==> config.mk <==
export PLATFORM = ihp-sg13g2
export DESIGN_NAME = airi5c_wb_arbiter
export DESIGN_NICKNAME = d
export VERILOG_FILES = /design/src/rtl/airi5c_wb_arbiter.sv
export SDC_FILE = /design/constraint.sdc
export NUM_CORES = 1
export LEC_CHECK = 0
export BUFFER_PORTS_ARGS = -buffer_cell sg13g2_buf_4
export CORE_MARGIN = 22
export CORE_UTILIZATION = 40
export CTS_BUF_LIST = sg13g2_buf_4 sg13g2_buf_8 sg13g2_buf_16
export DETAILED_ROUTE_END_ITERATION = 12
export PLACE_DENSITY = 0.64
export SLEW_MARGIN = 20
export SYNTH_ARGS = -nofsm -noshare
export SYNTH_HDL_FRONTEND = slang
export SYNTH_SLANG_ARGS = --single-unit
==> constraint.sdc <==
create_clock -name clk_i -period 1.9 [get_ports clk_i]
set_input_delay 0.095 -clock clk_i [delete_from_list [all_inputs] [get_ports clk_i]]
set_output_delay 0.095 -clock clk_i [all_outputs]
set_load 0.02 [all_outputs]
==> src/rtl/airi5c_wb_arbiter.sv <==
// Writeback arbiter: merges pipeline and long-latency results onto the RF port.
// Optional AIRI5C_WB_PERF_CNT_EN adds a saturating drain-stall counter.
module airi5c_wb_arbiter #(
   parameter int FIFO_DEPTH     = 2,
   parameter int XPR_LEN        = 32,
   parameter int REG_ADDR_WIDTH = 5
) (
   input  logic                      clk_i,
   input  logic                      rst_ni,
   input  logic                      pipe_wen_i,
   input  logic [REG_ADDR_WIDTH-1:0] pipe_wa_i,
   input  logic [XPR_LEN-1:0]        pipe_wd_i,
   input  logic [XPR_LEN-1:0]        pipe_wd2_i,
   input  logic                      pipe_rd64_i,
   input  logic                      ll_issue_i,
   input  logic [REG_ADDR_WIDTH-1:0] ll_issue_rd_i,
   input  logic                      ll_valid_i,
   output logic                      ll_ready_o,
   input  logic [REG_ADDR_WIDTH-1:0] ll_wa_i,
   input  logic [XPR_LEN-1:0]        ll_wd_i,
   input  logic                      dm_wen_i,
   input  logic [REG_ADDR_WIDTH-1:0] chk_ra1_i,
   input  logic [REG_ADDR_WIDTH-1:0] chk_ra2_i,
   input  logic [REG_ADDR_WIDTH-1:0] chk_wa_i,
   output logic                      hazard_o,
   output logic                      rf_wen_o,
   output logic [REG_ADDR_WIDTH-1:0] rf_wa_o,
   output logic [XPR_LEN-1:0]        rf_wd_o,
   output logic [XPR_LEN-1:0]        rf_wd2_o,
   output logic                      rf_rd64_o,
   output logic [$clog2(FIFO_DEPTH):0] fifo_count_o
`ifdef AIRI5C_WB_PERF_CNT_EN
   ,
   output logic [15:0]               drain_stall_cnt_o
`endif
);

   localparam int AW   = $clog2(FIFO_DEPTH);
   localparam int CW   = AW + 1;
   localparam int NREG = 1 << REG_ADDR_WIDTH;

   typedef struct packed {
      logic [REG_ADDR_WIDTH-1:0] wa;
      logic [XPR_LEN-1:0]        wd;
   } ll_ent_t;

   ll_ent_t           mem [FIFO_DEPTH];
   ll_ent_t           head;
   logic [AW-1:0]     rd_ptr;
   logic [AW-1:0]     wr_ptr;
   logic [CW-1:0]     count;
   logic              empty;
   logic              push;
   logic              pop;
   logic              sel_pipe;
   logic [NREG-1:0]   busy;
   logic [NREG-1:0]   busy_nxt;
   logic              issue_hit;

   // ---------------- FIFO ----------------
   assign empty      = (count == '0);
   assign ll_ready_o = (count != CW'(FIFO_DEPTH));
   assign push       = ll_valid_i & ll_ready_o;
   assign head       = mem[rd_ptr];

   // Debug writes own the port outright; pipeline beats the drain.
   assign sel_pipe = ~dm_wen_i & pipe_wen_i;
   assign pop      = ~dm_wen_i & ~pipe_wen_i & ~empty;

   always_ff @(posedge clk_i) begin
      if (push) begin
         mem[wr_ptr] <= '{wa: ll_wa_i, wd: ll_wd_i};
      end
   end

   always_ff @(posedge clk_i or negedge rst_ni) begin
      if (!rst_ni) begin
         rd_ptr <= '0;
         wr_ptr <= '0;
         count  <= '0;
      end else begin
         if (push) wr_ptr <= wr_ptr + 1'b1;
         if (pop)  rd_ptr <= rd_ptr + 1'b1;
         unique case ({push, pop})
            2'b10:   count <= count + 1'b1;
            2'b01:   count <= count - 1'b1;
            default: count <= count;
         endcase
      end
   end

   assign fifo_count_o = count;

   // ---------------- RF write port ----------------
   always_ff @(posedge clk_i or negedge rst_ni) begin
      if (!rst_ni) begin
         rf_wen_o  <= 1'b0;
         rf_wa_o   <= '0;
         rf_wd_o   <= '0;
         rf_wd2_o  <= '0;
         rf_rd64_o <= 1'b0;
      end else if (sel_pipe) begin
         rf_wen_o  <= 1'b1;
         rf_wa_o   <= pipe_wa_i;
         rf_wd_o   <= pipe_wd_i;
         rf_wd2_o  <= pipe_wd2_i;
         rf_rd64_o <= pipe_rd64_i;
      end else if (pop) begin
         rf_wen_o  <= 1'b1;
         rf_wa_o   <= head.wa;
         rf_wd_o   <= head.wd;
         rf_wd2_o  <= '0;
         rf_rd64_o <= 1'b0;
      end else begin
         rf_wen_o  <= 1'b0;
         rf_rd64_o <= 1'b0;
      end
   end

   // ---------------- Scoreboard ----------------
   always_comb begin
      busy_nxt = busy;
      if (pop) busy_nxt[head.wa] = 1'b0;
      // A fresh issue to the draining register must stay pending.
      if (ll_issue_i) busy_nxt[ll_issue_rd_i] = 1'b1;
      busy_nxt[0] = 1'b0;
   end

   always_ff @(posedge clk_i or negedge rst_ni) begin
      if (!rst_ni) busy <= '0;
      else         busy <= busy_nxt;
   end

   assign issue_hit = ll_issue_i
                    & (ll_issue_rd_i != '0)
                    & ((ll_issue_rd_i == chk_ra1_i)
                     | (ll_issue_rd_i == chk_ra2_i)
                     | (ll_issue_rd_i == chk_wa_i));

   assign hazard_o = busy[chk_ra1_i]
                   | busy[chk_ra2_i]
                   | busy[chk_wa_i]
                   | issue_hit;

`ifdef AIRI5C_WB_PERF_CNT_EN
   always_ff @(posedge clk_i or negedge rst_ni) begin
      if (!rst_ni) begin
         drain_stall_cnt_o <= '0;
      end else if (~empty & (dm_wen_i | pipe_wen_i)
                   & (drain_stall_cnt_o != 16'hFFFF)) begin
         drain_stall_cnt_o <= drain_stall_cnt_o + 16'd1;
      end
   end
`endif

endmodule

==> results of run 1 <==
per-stage QoR:
step | hold slack, ns | area (sq um) | power (mW) | utilization | instances
floorplan | 0.182 | 16400 | 10.6 | - | 877
global placement | 0.245 | 19400 | 11.9 | 0.495 | 1099
detailed placement | 0.248 | 19400 | 12.0 | 0.495 | 1099
CTS | 0.0761 | 22700 | 15.9 | 0.581 | 1270
global route | 0.0969 | 22700 | 16.6 | 0.581 | 1270
finish | 0.102 | 22700 | 15.9 | 0.581 | 1270
cells in the final DEF (no fill, tap or decap), types with 3 or more instances in the layout:
master / synthesis / routed
a21oi_1: 71 / 71
a221oi_1: 4 / 4
a22oi_1: 37 / 37
buf_1: 35 / 75
buf_16: 0 / 16
buf_2: 16 / 6
buf_4: 10 / 207
buf_8: 5 / 33
dfrbpq_1: 180 / 180
dlygate4sd3_1: 0 / 110
inv_1: 39 / 51
mux2_1: 90 / 90
mux4_1: 20 / 20
nand2_1: 76 / 76
nand2_2: 3 / 3
nand2b_1: 39 / 39
nand3_1: 8 / 8
nand3b_1: 3 / 3
nor2_1: 9 / 9
nor2b_1: 16 / 16
nor3_1: 7 / 7
nor4_1: 4 / 4
o21ai_1: 100 / 100
tiehi: 1 / 74
xnor2_1: 11 / 11
xor2_1: 9 / 9
flip-flops by register name, summed over array words and instances, names as in the netlist:
register      cells
busy             31
fifo_count_o      2
mem              74
rd_ptr            1
rf_rd64_o         1
rf_wa_o           5
rf_wd2_o         32
rf_wd_o          32
rf_wen_o          1
wr_ptr            1
report_power, final:
part | internal, mW | switching [mW] | total, mW
Clock | 2.52 | 1.22 | 3.74
Sequential | 7.31 | 0.704 | 8.02
Combinational | 2.23 | 1.86 | 4.10
Total | 12.1 | 3.79 | 15.9
worst paths after layout:
kind                            depth (start not counted)  slack [ns]        from           to
worst min register to register                          2        0.28  rf_wd_o[7]   rf_wd_o[7]
worst min-delay path                                    3        0.10  ll_issue_i     busy[11]
max in group asynchronous                               4        0.99      rst_ni     busy[29]
worst max register to register                          8        0.53      rd_ptr  rf_wd_o[15]
worst max-delay path                                    7        0.41     busy[5]     hazard_o
min in group asynchronous                               2        0.33      rst_ni  rf_wd2_o[9]
what timing repair did:
item / in CTS / in global routing
setup buffers: 0 / 0
endpoints found under the hold margin: 151 / 0
setup endpoints to repair: 0 / 0
hold buffers: 110 / 0
synth_stat cells:
| cell | number | area share |
|---|---|---|
| a21oi_1 | 71 | 0.041 |
| tiehi | 1 | 0.00046 |
| nand3_1 | 8 | 0.0046 |
| a21o_1 | 1 | 0.00080 |
| buf_4 | 10 | 0.0091 |
| nand2b_2 | 1 | 0.00091 |
| mux4_1 | 20 | 0.048 |
| nand2b_1 | 39 | 0.022 |
| xor2_1 | 9 | 0.0082 |
| nor2_1 | 9 | 0.0041 |
| o21ai_1 | 100 | 0.057 |
| inv_1 | 39 | 0.013 |
| a221oi_1 | 4 | 0.0037 |
| xnor2_1 | 11 | 0.010 |
| mux2_1 | 90 | 0.10 |
| nand3b_1 | 3 | 0.0024 |
| nand2_2 | 3 | 0.0021 |
| and2_2 | 1 | 0.00068 |
| or2_2 | 1 | 0.00068 |
| or3_1 | 1 | 0.00080 |
| nor4_1 | 4 | 0.0027 |
| buf_8 | 5 | 0.0074 |
| nor2b_1 | 16 | 0.0091 |
| or2_1 | 1 | 0.00057 |
| buf_1 | 35 | 0.016 |
| and2_1 | 1 | 0.00057 |
| nand2_1 | 76 | 0.035 |
| mux2_2 | 1 | 0.0013 |
| nor2_2 | 2 | 0.0014 |
| a22oi_1 | 37 | 0.025 |
| nor3_1 | 7 | 0.0040 |
| nand4_1 | 1 | 0.00068 |
| dfrbpq_1 | 180 | 0.55 |
| buf_2 | 16 | 0.0091 |
cell type report:
class                           count  area share
Multi-Input combinational cell    518       0.273
Timing Repair Buffer              398       0.238
Clock inverter                     12     0.00287
Clock buffer                       49      0.0662
Tie cell                           74      0.0236
Inverter                           39     0.00934
Sequential cell                   180       0.388
worst register-to-register path, stage by stage (launching register included):
cell,delay (ns)
dfrbpq_1,0.19
buf_1,0.18
buf_1,0.20
buf_1,0.19
buf_1,0.17
nand2b_1,0.10
a21oi_1,0.07
a21oi_1,0.08
o21ai_1,0.06
kinds of logic after synthesis:
group                  after synthesis
buffers and inverters              105
other                                1
AO/OA/AOI/OAI                      213
XOR/XNOR                            20
flip-flops                         180
AND/OR/NAND/NOR                    174
multiplexers                       111
layer usage:
metal / vias to the layer above / GRT usage / wire [microns]
Metal1: 3823 / - / -
Metal2: 3388 / 0.212 / 20800
Metal3: 130 / 0.131 / 15900
Metal4: 4 / 0.00104 / 809
Metal5: - / 0 / 17
==> impl_metrics.toml, run 1 <==
[timing]
tightest_slew_ns = 0.435
clock.fmax_mhz = 672
setup_viol = 0
rsz0062_at_grt = "false"
hold_viol_final = 0
relSlewSlack = 0.827
min_period_ns = 1.49
fin_skew_ns = 0.0145
finalMaxSlewViolations = 0
period_share = 0.784
finalSetupTns_ns = 0
drv_fanout = 1
timing.final.ws_setup_ns = 0.411

[logic_synthesis]
syn_area_per_cell_sq_um = 19.8
yosysWarnings = 1
synth.cell_area_sq_mm = 0.0159
synth-simple-area-share = 0.0922
synth_comb_area_leader = "multiplexers"
yosysUniqueCellTypes = 34
synth_compound_area_frac = 0.127
muxShareOfSynthArea = 0.152
syn_inst = 804
yosysSeqAreaShare = 0.555
synth_xor_area_frac = 0.0183
yosys_register_bits = 180

[grt]
antenna_found_initial = 0
first_global_vias = 7846
grt_max_degree = 17
grt_pass1_wl_microns = 56600
grt_util_all_layers = 0.0837
grt-ovfl-total = 0

[floorplan]
ioPinCount = 208
initial_core_util = 0.406
tap_cells = 0
design.die.area_sq_mm = 0.0592
dieHeight_microns = 243
die_w_microns = 243
core_sq_mm = 0.0392
num_rows = 52

[drt]
drtIter0Drc = 397
drt-total-wl_microns = 37500
postRouteAntennaNets = 0
viasPerCell = 5.78
post_drt_wl_per_cell_microns = 29.6
post-route-drc-count = 0
dr.pass1.iters = 4
vias = 7345

[clocking]
clkTransAtPathRegs_ns = 0.03
h-tree-depth = 5
cts_root_buffer = "buf_8"
cts_tree = "built"
clock_latency_ns = 0.37
cts_buffers = 49
cts_buffer_depth = 3
cts-resized-gates = 0
clkSinkCount = 180

[worst_setup_path]
crit_slowest_cell = "dfrbpq_1"
critPathBufInv = 1
critPathLaunchType = "flip-flop"
crit_arrival_ns = 1.39
cpPeakStageDelay_ns = 0.21
path_class = "reg -> out"
worst-path-max-fanout = 4
end_kind = "output port"
crit_family = "multiplexers"
crit_top_cell = "a21oi_1"
critPathRequiredTime_ns = 1.80
crit_chain = "mux2_1 > a221oi_1 > a21oi_1 > mux4_1 > a21oi_1 > nand4_1 > buf_4"

[cells_and_area]
fillers = 1952
drive_above_1_share = 0.213
area_growth_pct = 43.0
regArea_sq_mm = 0.00882
diodes = 0
multi_input_area_sq_mm = 0.00620
nNetsFinal = 1393

[pwr]
peakVddDrop_mv = 7.15
p_leak_nw = 1240
power_density_mw_per_mm2 = 697

[worst_hold_path]
hp-class = "in -> reg"

[status]
violations = "fanout limit"
status = "finished with violations"

[placement]
pre_cts_slack_ns = 0.510
hpwl_microns = 28100
io_buffers = 207
gp_congestion = 0.547

[flow_run]
maxCapViolations = 0
Note: power is estimated with default switching activity, not from simulation.
==> run 2, diff against run 1 <==
==> constraint.sdc (replaced) <==
create_clock -name clk_i -period 1.5 [get_ports clk_i]
set_input_delay 0.075 -clock clk_i [delete_from_list [all_inputs] [get_ports clk_i]]
set_output_delay 0.075 -clock clk_i [all_outputs]
set_load 0.02 [all_outputs]
==> impl_metrics.toml, run 2 (synthesis results as in run 1) <==
[worst_setup_path]
cp-endpoint = "hazard_o"
critPathRequiredTime_ns = 1.42
r2r-end = "rf_wd2_o[3]"
critPathLaunchType = "flip-flop"
critical_path.startpoint = "busy[14]"
worst-path-max-fanout = 4
r2r.worst_path.cells = 7
r2r_setup_slack_ns = 0.20
path_class = "reg -> out"
r2r-start = "fifo_count_o[0]"
crit_arrival_ns = 1.38
end_kind = "output port"

[floorplan]
ioPinCount = 208
dieHeight_microns = 243
num_rows = 52
design.die.area_sq_mm = 0.0592
core_sq_mm = 0.0392
initial_core_util = 0.406
die_w_microns = 243
tap_cells = 0

[worst_hold_path]
hp-class = "in -> async"

[cells_and_area]
drive_above_1_share = 0.232
layout_common_cells = "buf_4, dfrbpq_1, dlygate4sd3_1"
max_flop_register = "mem"
diodes = 0
fillers = 1958
final_common_cell = "buf_4"
instances_no_fill = 1294
top_regs = "mem (74), rf_wd2_o (32), rf_wd_o (32)"
nNetsFinal = 1417
area_growth_pct = 45.3
largest_reg_flops = 74

[placement]
hpwl_microns = 28400
post-place-cells = 1119
io_buffers = 207
gp_congestion = 0.550

[grt]
antenna_found_initial = 0
grt_pass1_wl_microns = 57400
grt_util_all_layers = 0.0849
grt_max_degree = 17
first_global_vias = 7993
grt-ovfl-total = 0

[drt]
drtIter0Drc = 417
wl_metal3_microns = 16200
post_drt_wl_per_cell_microns = 29.7
wl_metal2_microns = 21100
top_layer_used = "Metal5"
vias = 7467
viasPerCell = 5.77
post-route-drc-count = 0
drt-total-wl_microns = 38400
dr_wl_metal4_microns = 1140
dr.pass1.iters = 4
postRouteAntennaNets = 0

[timing]
finalMaxSlewViolations = 0
hold_viol_final = 0
rsz0062_at_grt = "true"
hold_ws_ns = 0.0394
relSlewSlack = 0.745
min_period_ns = 1.46
drv_fanout = 1
setup_viol = 0
clock.fmax_mhz = 685
tightest_slew_ns = 0.639
fin_skew_ns = 0.00680
period_share = 0.973

[clocking]
cts_root_buffer = "buf_8"
h-tree-depth = 5
cts_tree = "built"
clkTransAtPathRegs_ns = 0.03
clkSinkCount = 180
cts_buffer_depth = 3
cts_buffers = 49
clock_latency_ns = 0.37

[pwr]
finalPower_mw = 20.3
peakVddDrop_mv = 24.2
p_leak_nw = 1220
power_density_mw_per_mm2 = 878

[status]
violations = "fanout limit"
status = "finished with violations"

[flow_run]
maxCapViolations = 0
## run 2: changes by cell type in the layout (fill, tap and decap cells not counted), sizes merged
cell  change
buf      +24
## run 2: final cells by class
| type | count | area [sq um] | share of cell area |
|---|---|---|---|
| clock inverters | 12 | 65.3 | 0.00283 |
| tie cells | 74 | 537 | 0.0232 |
| inverters | 39 | 212 | 0.00919 |
| clock buffers | 49 | 1500 | 0.0651 |
| flip-flops and latches | 180 | 8840 | 0.383 |
| repair buffers | 422 | 5740 | 0.249 |
| multi-input cells | 518 | 6200 | 0.268 |
## run 2: how the worst min path moves through the flow
stage,startpoint,end,slack (ns),cells past startpoint
after floorplan,pipe_rd64_i,rf_rd64_o,0.16,1
after global placement,pipe_rd64_i,rf_rd64_o,0.23,2
after detailed placement,pipe_rd64_i,rf_rd64_o,0.23,2
after CTS,rst_ni,busy[14],0.02,2
after global routing,rst_ni,rf_wa_o[2],0.03,2
final,rst_ni,busy[14],0.04,2
## run 2: worst max-delay path, stage by stage (launching register included)
cell	delay (ns)
dfrbpq_1	0.21
mux4_1	0.21
mux2_1	0.12
mux4_1	0.19
a21oi_2	0.06
nand4_1	0.11
buf_4	0.12
## run 2: stage by stage
step / worst slack [ns] / cell area, sq um / util / TNS [ns]
after detailed placement: 0.0880 / 19700 / 0.503 / 0
final: 0.0401 / 23100 / 0.590 / 0
after global placement: 0.0647 / 19700 / 0.503 / 0
after floorplan: 0.323 / 16400 / - / 0
after CTS: 0.0216 / 23000 / 0.589 / 0
after global routing: -0.0529 / 23100 / 0.590 / -0.0529
## run 2: power by group
part	switching [mW]	internal [mW]	total [mW]
registers	0.876	9.29	10.2
clock network	1.56	3.19	4.75
logic	2.40	2.96	5.36
total	4.83	15.4	20.3
## run 2: timing repair
| item | in CTS | in global routing |
|---|---|---|
| hold buffers | 110 | 0 |
| setup buffers | 0 | 4 |
| resized for setup | 0 | 11 |
| hold endpoints to repair | 155 | 0 |
| setup endpoints to repair | 0 | 1 |
## run 2: layer usage
layer   GRT usage  vias up
Metal5          0        -
Metal4    0.00269        2
Metal3      0.131      154
Metal2      0.216     3435
Metal1          -     3876
==> run 3, diff against run 2 <==
==> constraint.sdc (replaced) <==
create_clock -name clk_i -period 1.72 [get_ports clk_i]
set_input_delay 0.086 -clock clk_i [delete_from_list [all_inputs] [get_ports clk_i]]
set_output_delay 0.086 -clock clk_i [all_outputs]
set_load 0.02 [all_outputs]
==> impl_metrics.toml, run 3 (synthesis results as in run 1) <==
[floorplan]
ioPinCount = 208
core_sq_mm = 0.0392
tap_cells = 0
die_w_microns = 243
num_rows = 52
initial_core_util = 0.406
design.die.area_sq_mm = 0.0592
dieHeight_microns = 243

[clocking]
cts_buffer_depth = 3
h-tree-depth = 5
clkSinkCount = 180
cts_tree = "built"
hold_buffers = 111
cts_setup_buffers = 0
clkTransAtPathRegs_ns = 0.03
cts_buffers = 49
cts_root_buffer = "buf_8"
cts-resized-gates = 0
clock_latency_ns = 0.38

[worst_setup_path]
worst-path-max-fanout = 4
crit_slowest_cell = "dfrbpq_1"
crit_chain = "mux2_1 > a221oi_1 > a21oi_1 > mux4_1 > a21oi_1 > nand4_1 > buf_4"
critPathLaunchType = "flip-flop"
r2r.worst_path.cells = 5
r2r-end = "busy[24]"
path_class = "reg -> out"
critPathRequiredTime_ns = 1.63
crit_arrival_ns = 1.40
end_kind = "output port"
crit_top_cell = "a21oi_1"
cpPeakStageDelay_ns = 0.22
r2r-start = "rd_ptr"
r2r_setup_slack_ns = 0.35

[drt]
post-route-drc-count = 0
post_drt_wl_per_cell_microns = 30.1
drtIter0Drc = 337
postRouteAntennaNets = 0
drt-total-wl_microns = 38200
dr.pass1.iters = 4
viasPerCell = 5.83
vias = 7406

[grt]
grt_util_all_layers = 0.0849
grt-ovfl-total = 0
first_global_vias = 7914
grt_pass1_wl_microns = 57100
antenna_found_initial = 0
grt_max_degree = 17

[cells_and_area]
diodes = 0
layout_common_cells = "buf_4, dfrbpq_1, dlygate4sd3_1"
max_flop_register = "mem"
drive_above_1_share = 0.218
largest_reg_flops = 74
area_growth_pct = 43.2
final_common_cell = "buf_4"
nNetsFinal = 1394
top_regs = "mem (74), rf_wd2_o (32), rf_wd_o (32)"

[placement]
gp_congestion = 0.546
io_buffers = 207
hpwl_microns = 28700

[worst_hold_path]
min_to = "busy[21]"
hp-class = "in -> reg"
min_from = "ll_issue_rd_i[3]"
holdPathStages = 3

[pwr]
peakVddDrop_mv = 12.5
p_switching_mw = 4.20
power_density_mw_per_mm2 = 771
p_leak_nw = 1240
power_frac_seq = 0.506
pwr-share-comb = 0.258
switching_share = 0.240
clockPowerShare = 0.236
intPower_mw = 13.3

[timing]
finalMaxSlewViolations = 0
finalSetupTns_ns = 0
relSlewSlack = 0.776
min_period_ns = 1.49
period_share = 0.864
hold_viol_final = 0
clock.fmax_mhz = 673
drv_fanout = 1
rsz0062_at_grt = "false"
setup_viol = 0
fin_skew_ns = 0.0162
tightest_slew_ns = 0.562
hold_ws_ns = 0.0421

[flow_run]
maxCapViolations = 0

[status]
violations = "fanout limit"
status = "finished with violations"
==> run 3: cell types whose count changed in the layout (fill, tap and decap cells not counted), sizes merged <==
cell         change
dlygate4sd3      +1
buf             -24
==> run 3: per-layer routing <==
| metal | global-route usage | wire [microns] | vias to the layer above |
|---|---|---|---|
| Metal5 | 0 | 0 | - |
| Metal4 | 0.00112 | 722 | 0 |
| Metal3 | 0.133 | 16400 | 120 |
| Metal2 | 0.215 | 21100 | 3464 |
| Metal1 | - | - | 3822 |
==> run 3: worst max-delay path by stage <==
stage	start	endpoint	slack, ns	depth (start not counted)
2_1_floorplan	fifo_count_o[0]	mem[1][35]	0.54	6
3_3_place_gp	rd_ptr	busy[16]	0.33	5
3_5_place_dp	rd_ptr	busy[4]	0.33	5
4_1_cts	busy[4]	hazard_o	0.20	6
5_1_grt	busy[6]	hazard_o	0.11	6
6_report	busy[4]	hazard_o	0.23	7
==> run 3: layout make-up <==
| cell class | count | area [sq um] |
|---|---|---|
| Clock buffer | 49 | 1500 |
| Clock inverter | 12 | 65.3 |
| Fill cell | 1970 | 16400 |
| Inverter | 39 | 212 |
| Multi-Input combinational cell | 518 | 6200 |
| Sequential cell | 180 | 8820 |
| Tie cell | 74 | 537 |
| Timing Repair Buffer | 399 | 5430 |
==> run 3: stage by stage <==
| step | setup WS (ns) | instances | instance area [sq um] | total power [mW] | utilization |
|---|---|---|---|---|---|
| after floorplan | 0.543 | 877 | 16400 | 11.7 | - |
| after global placement | 0.328 | 1099 | 19400 | 13.2 | 0.495 |
| after detailed placement | 0.326 | 1099 | 19400 | 13.3 | 0.495 |
| after CTS | 0.200 | 1271 | 22800 | 17.6 | 0.581 |
| after global routing | 0.114 | 1271 | 22800 | 18.4 | 0.581 |
| final | 0.234 | 1271 | 22800 | 17.5 | 0.581 |
==> run 3: power by group through the flow <==
stage	registers, mW	logic, mW	clock network [mW]
global placement	8.91	4.32	0
floorplan	8.90	2.78	0
global route	9.03	4.94	4.39
finish	8.87	4.52	4.15
detailed placement	8.93	4.37	0
CTS	8.88	4.55	4.19
==> run 3: critical path: cells and delay by family, from the launching register on <==
family | cells | cell delay (ns)
multiplexers | 2 | 0.32
AO/OA/AOI/OAI | 3 | 0.26
flip-flops | 1 | 0.22
buffers and inverters | 1 | 0.12
AND/OR/NAND/NOR | 1 | 0.10
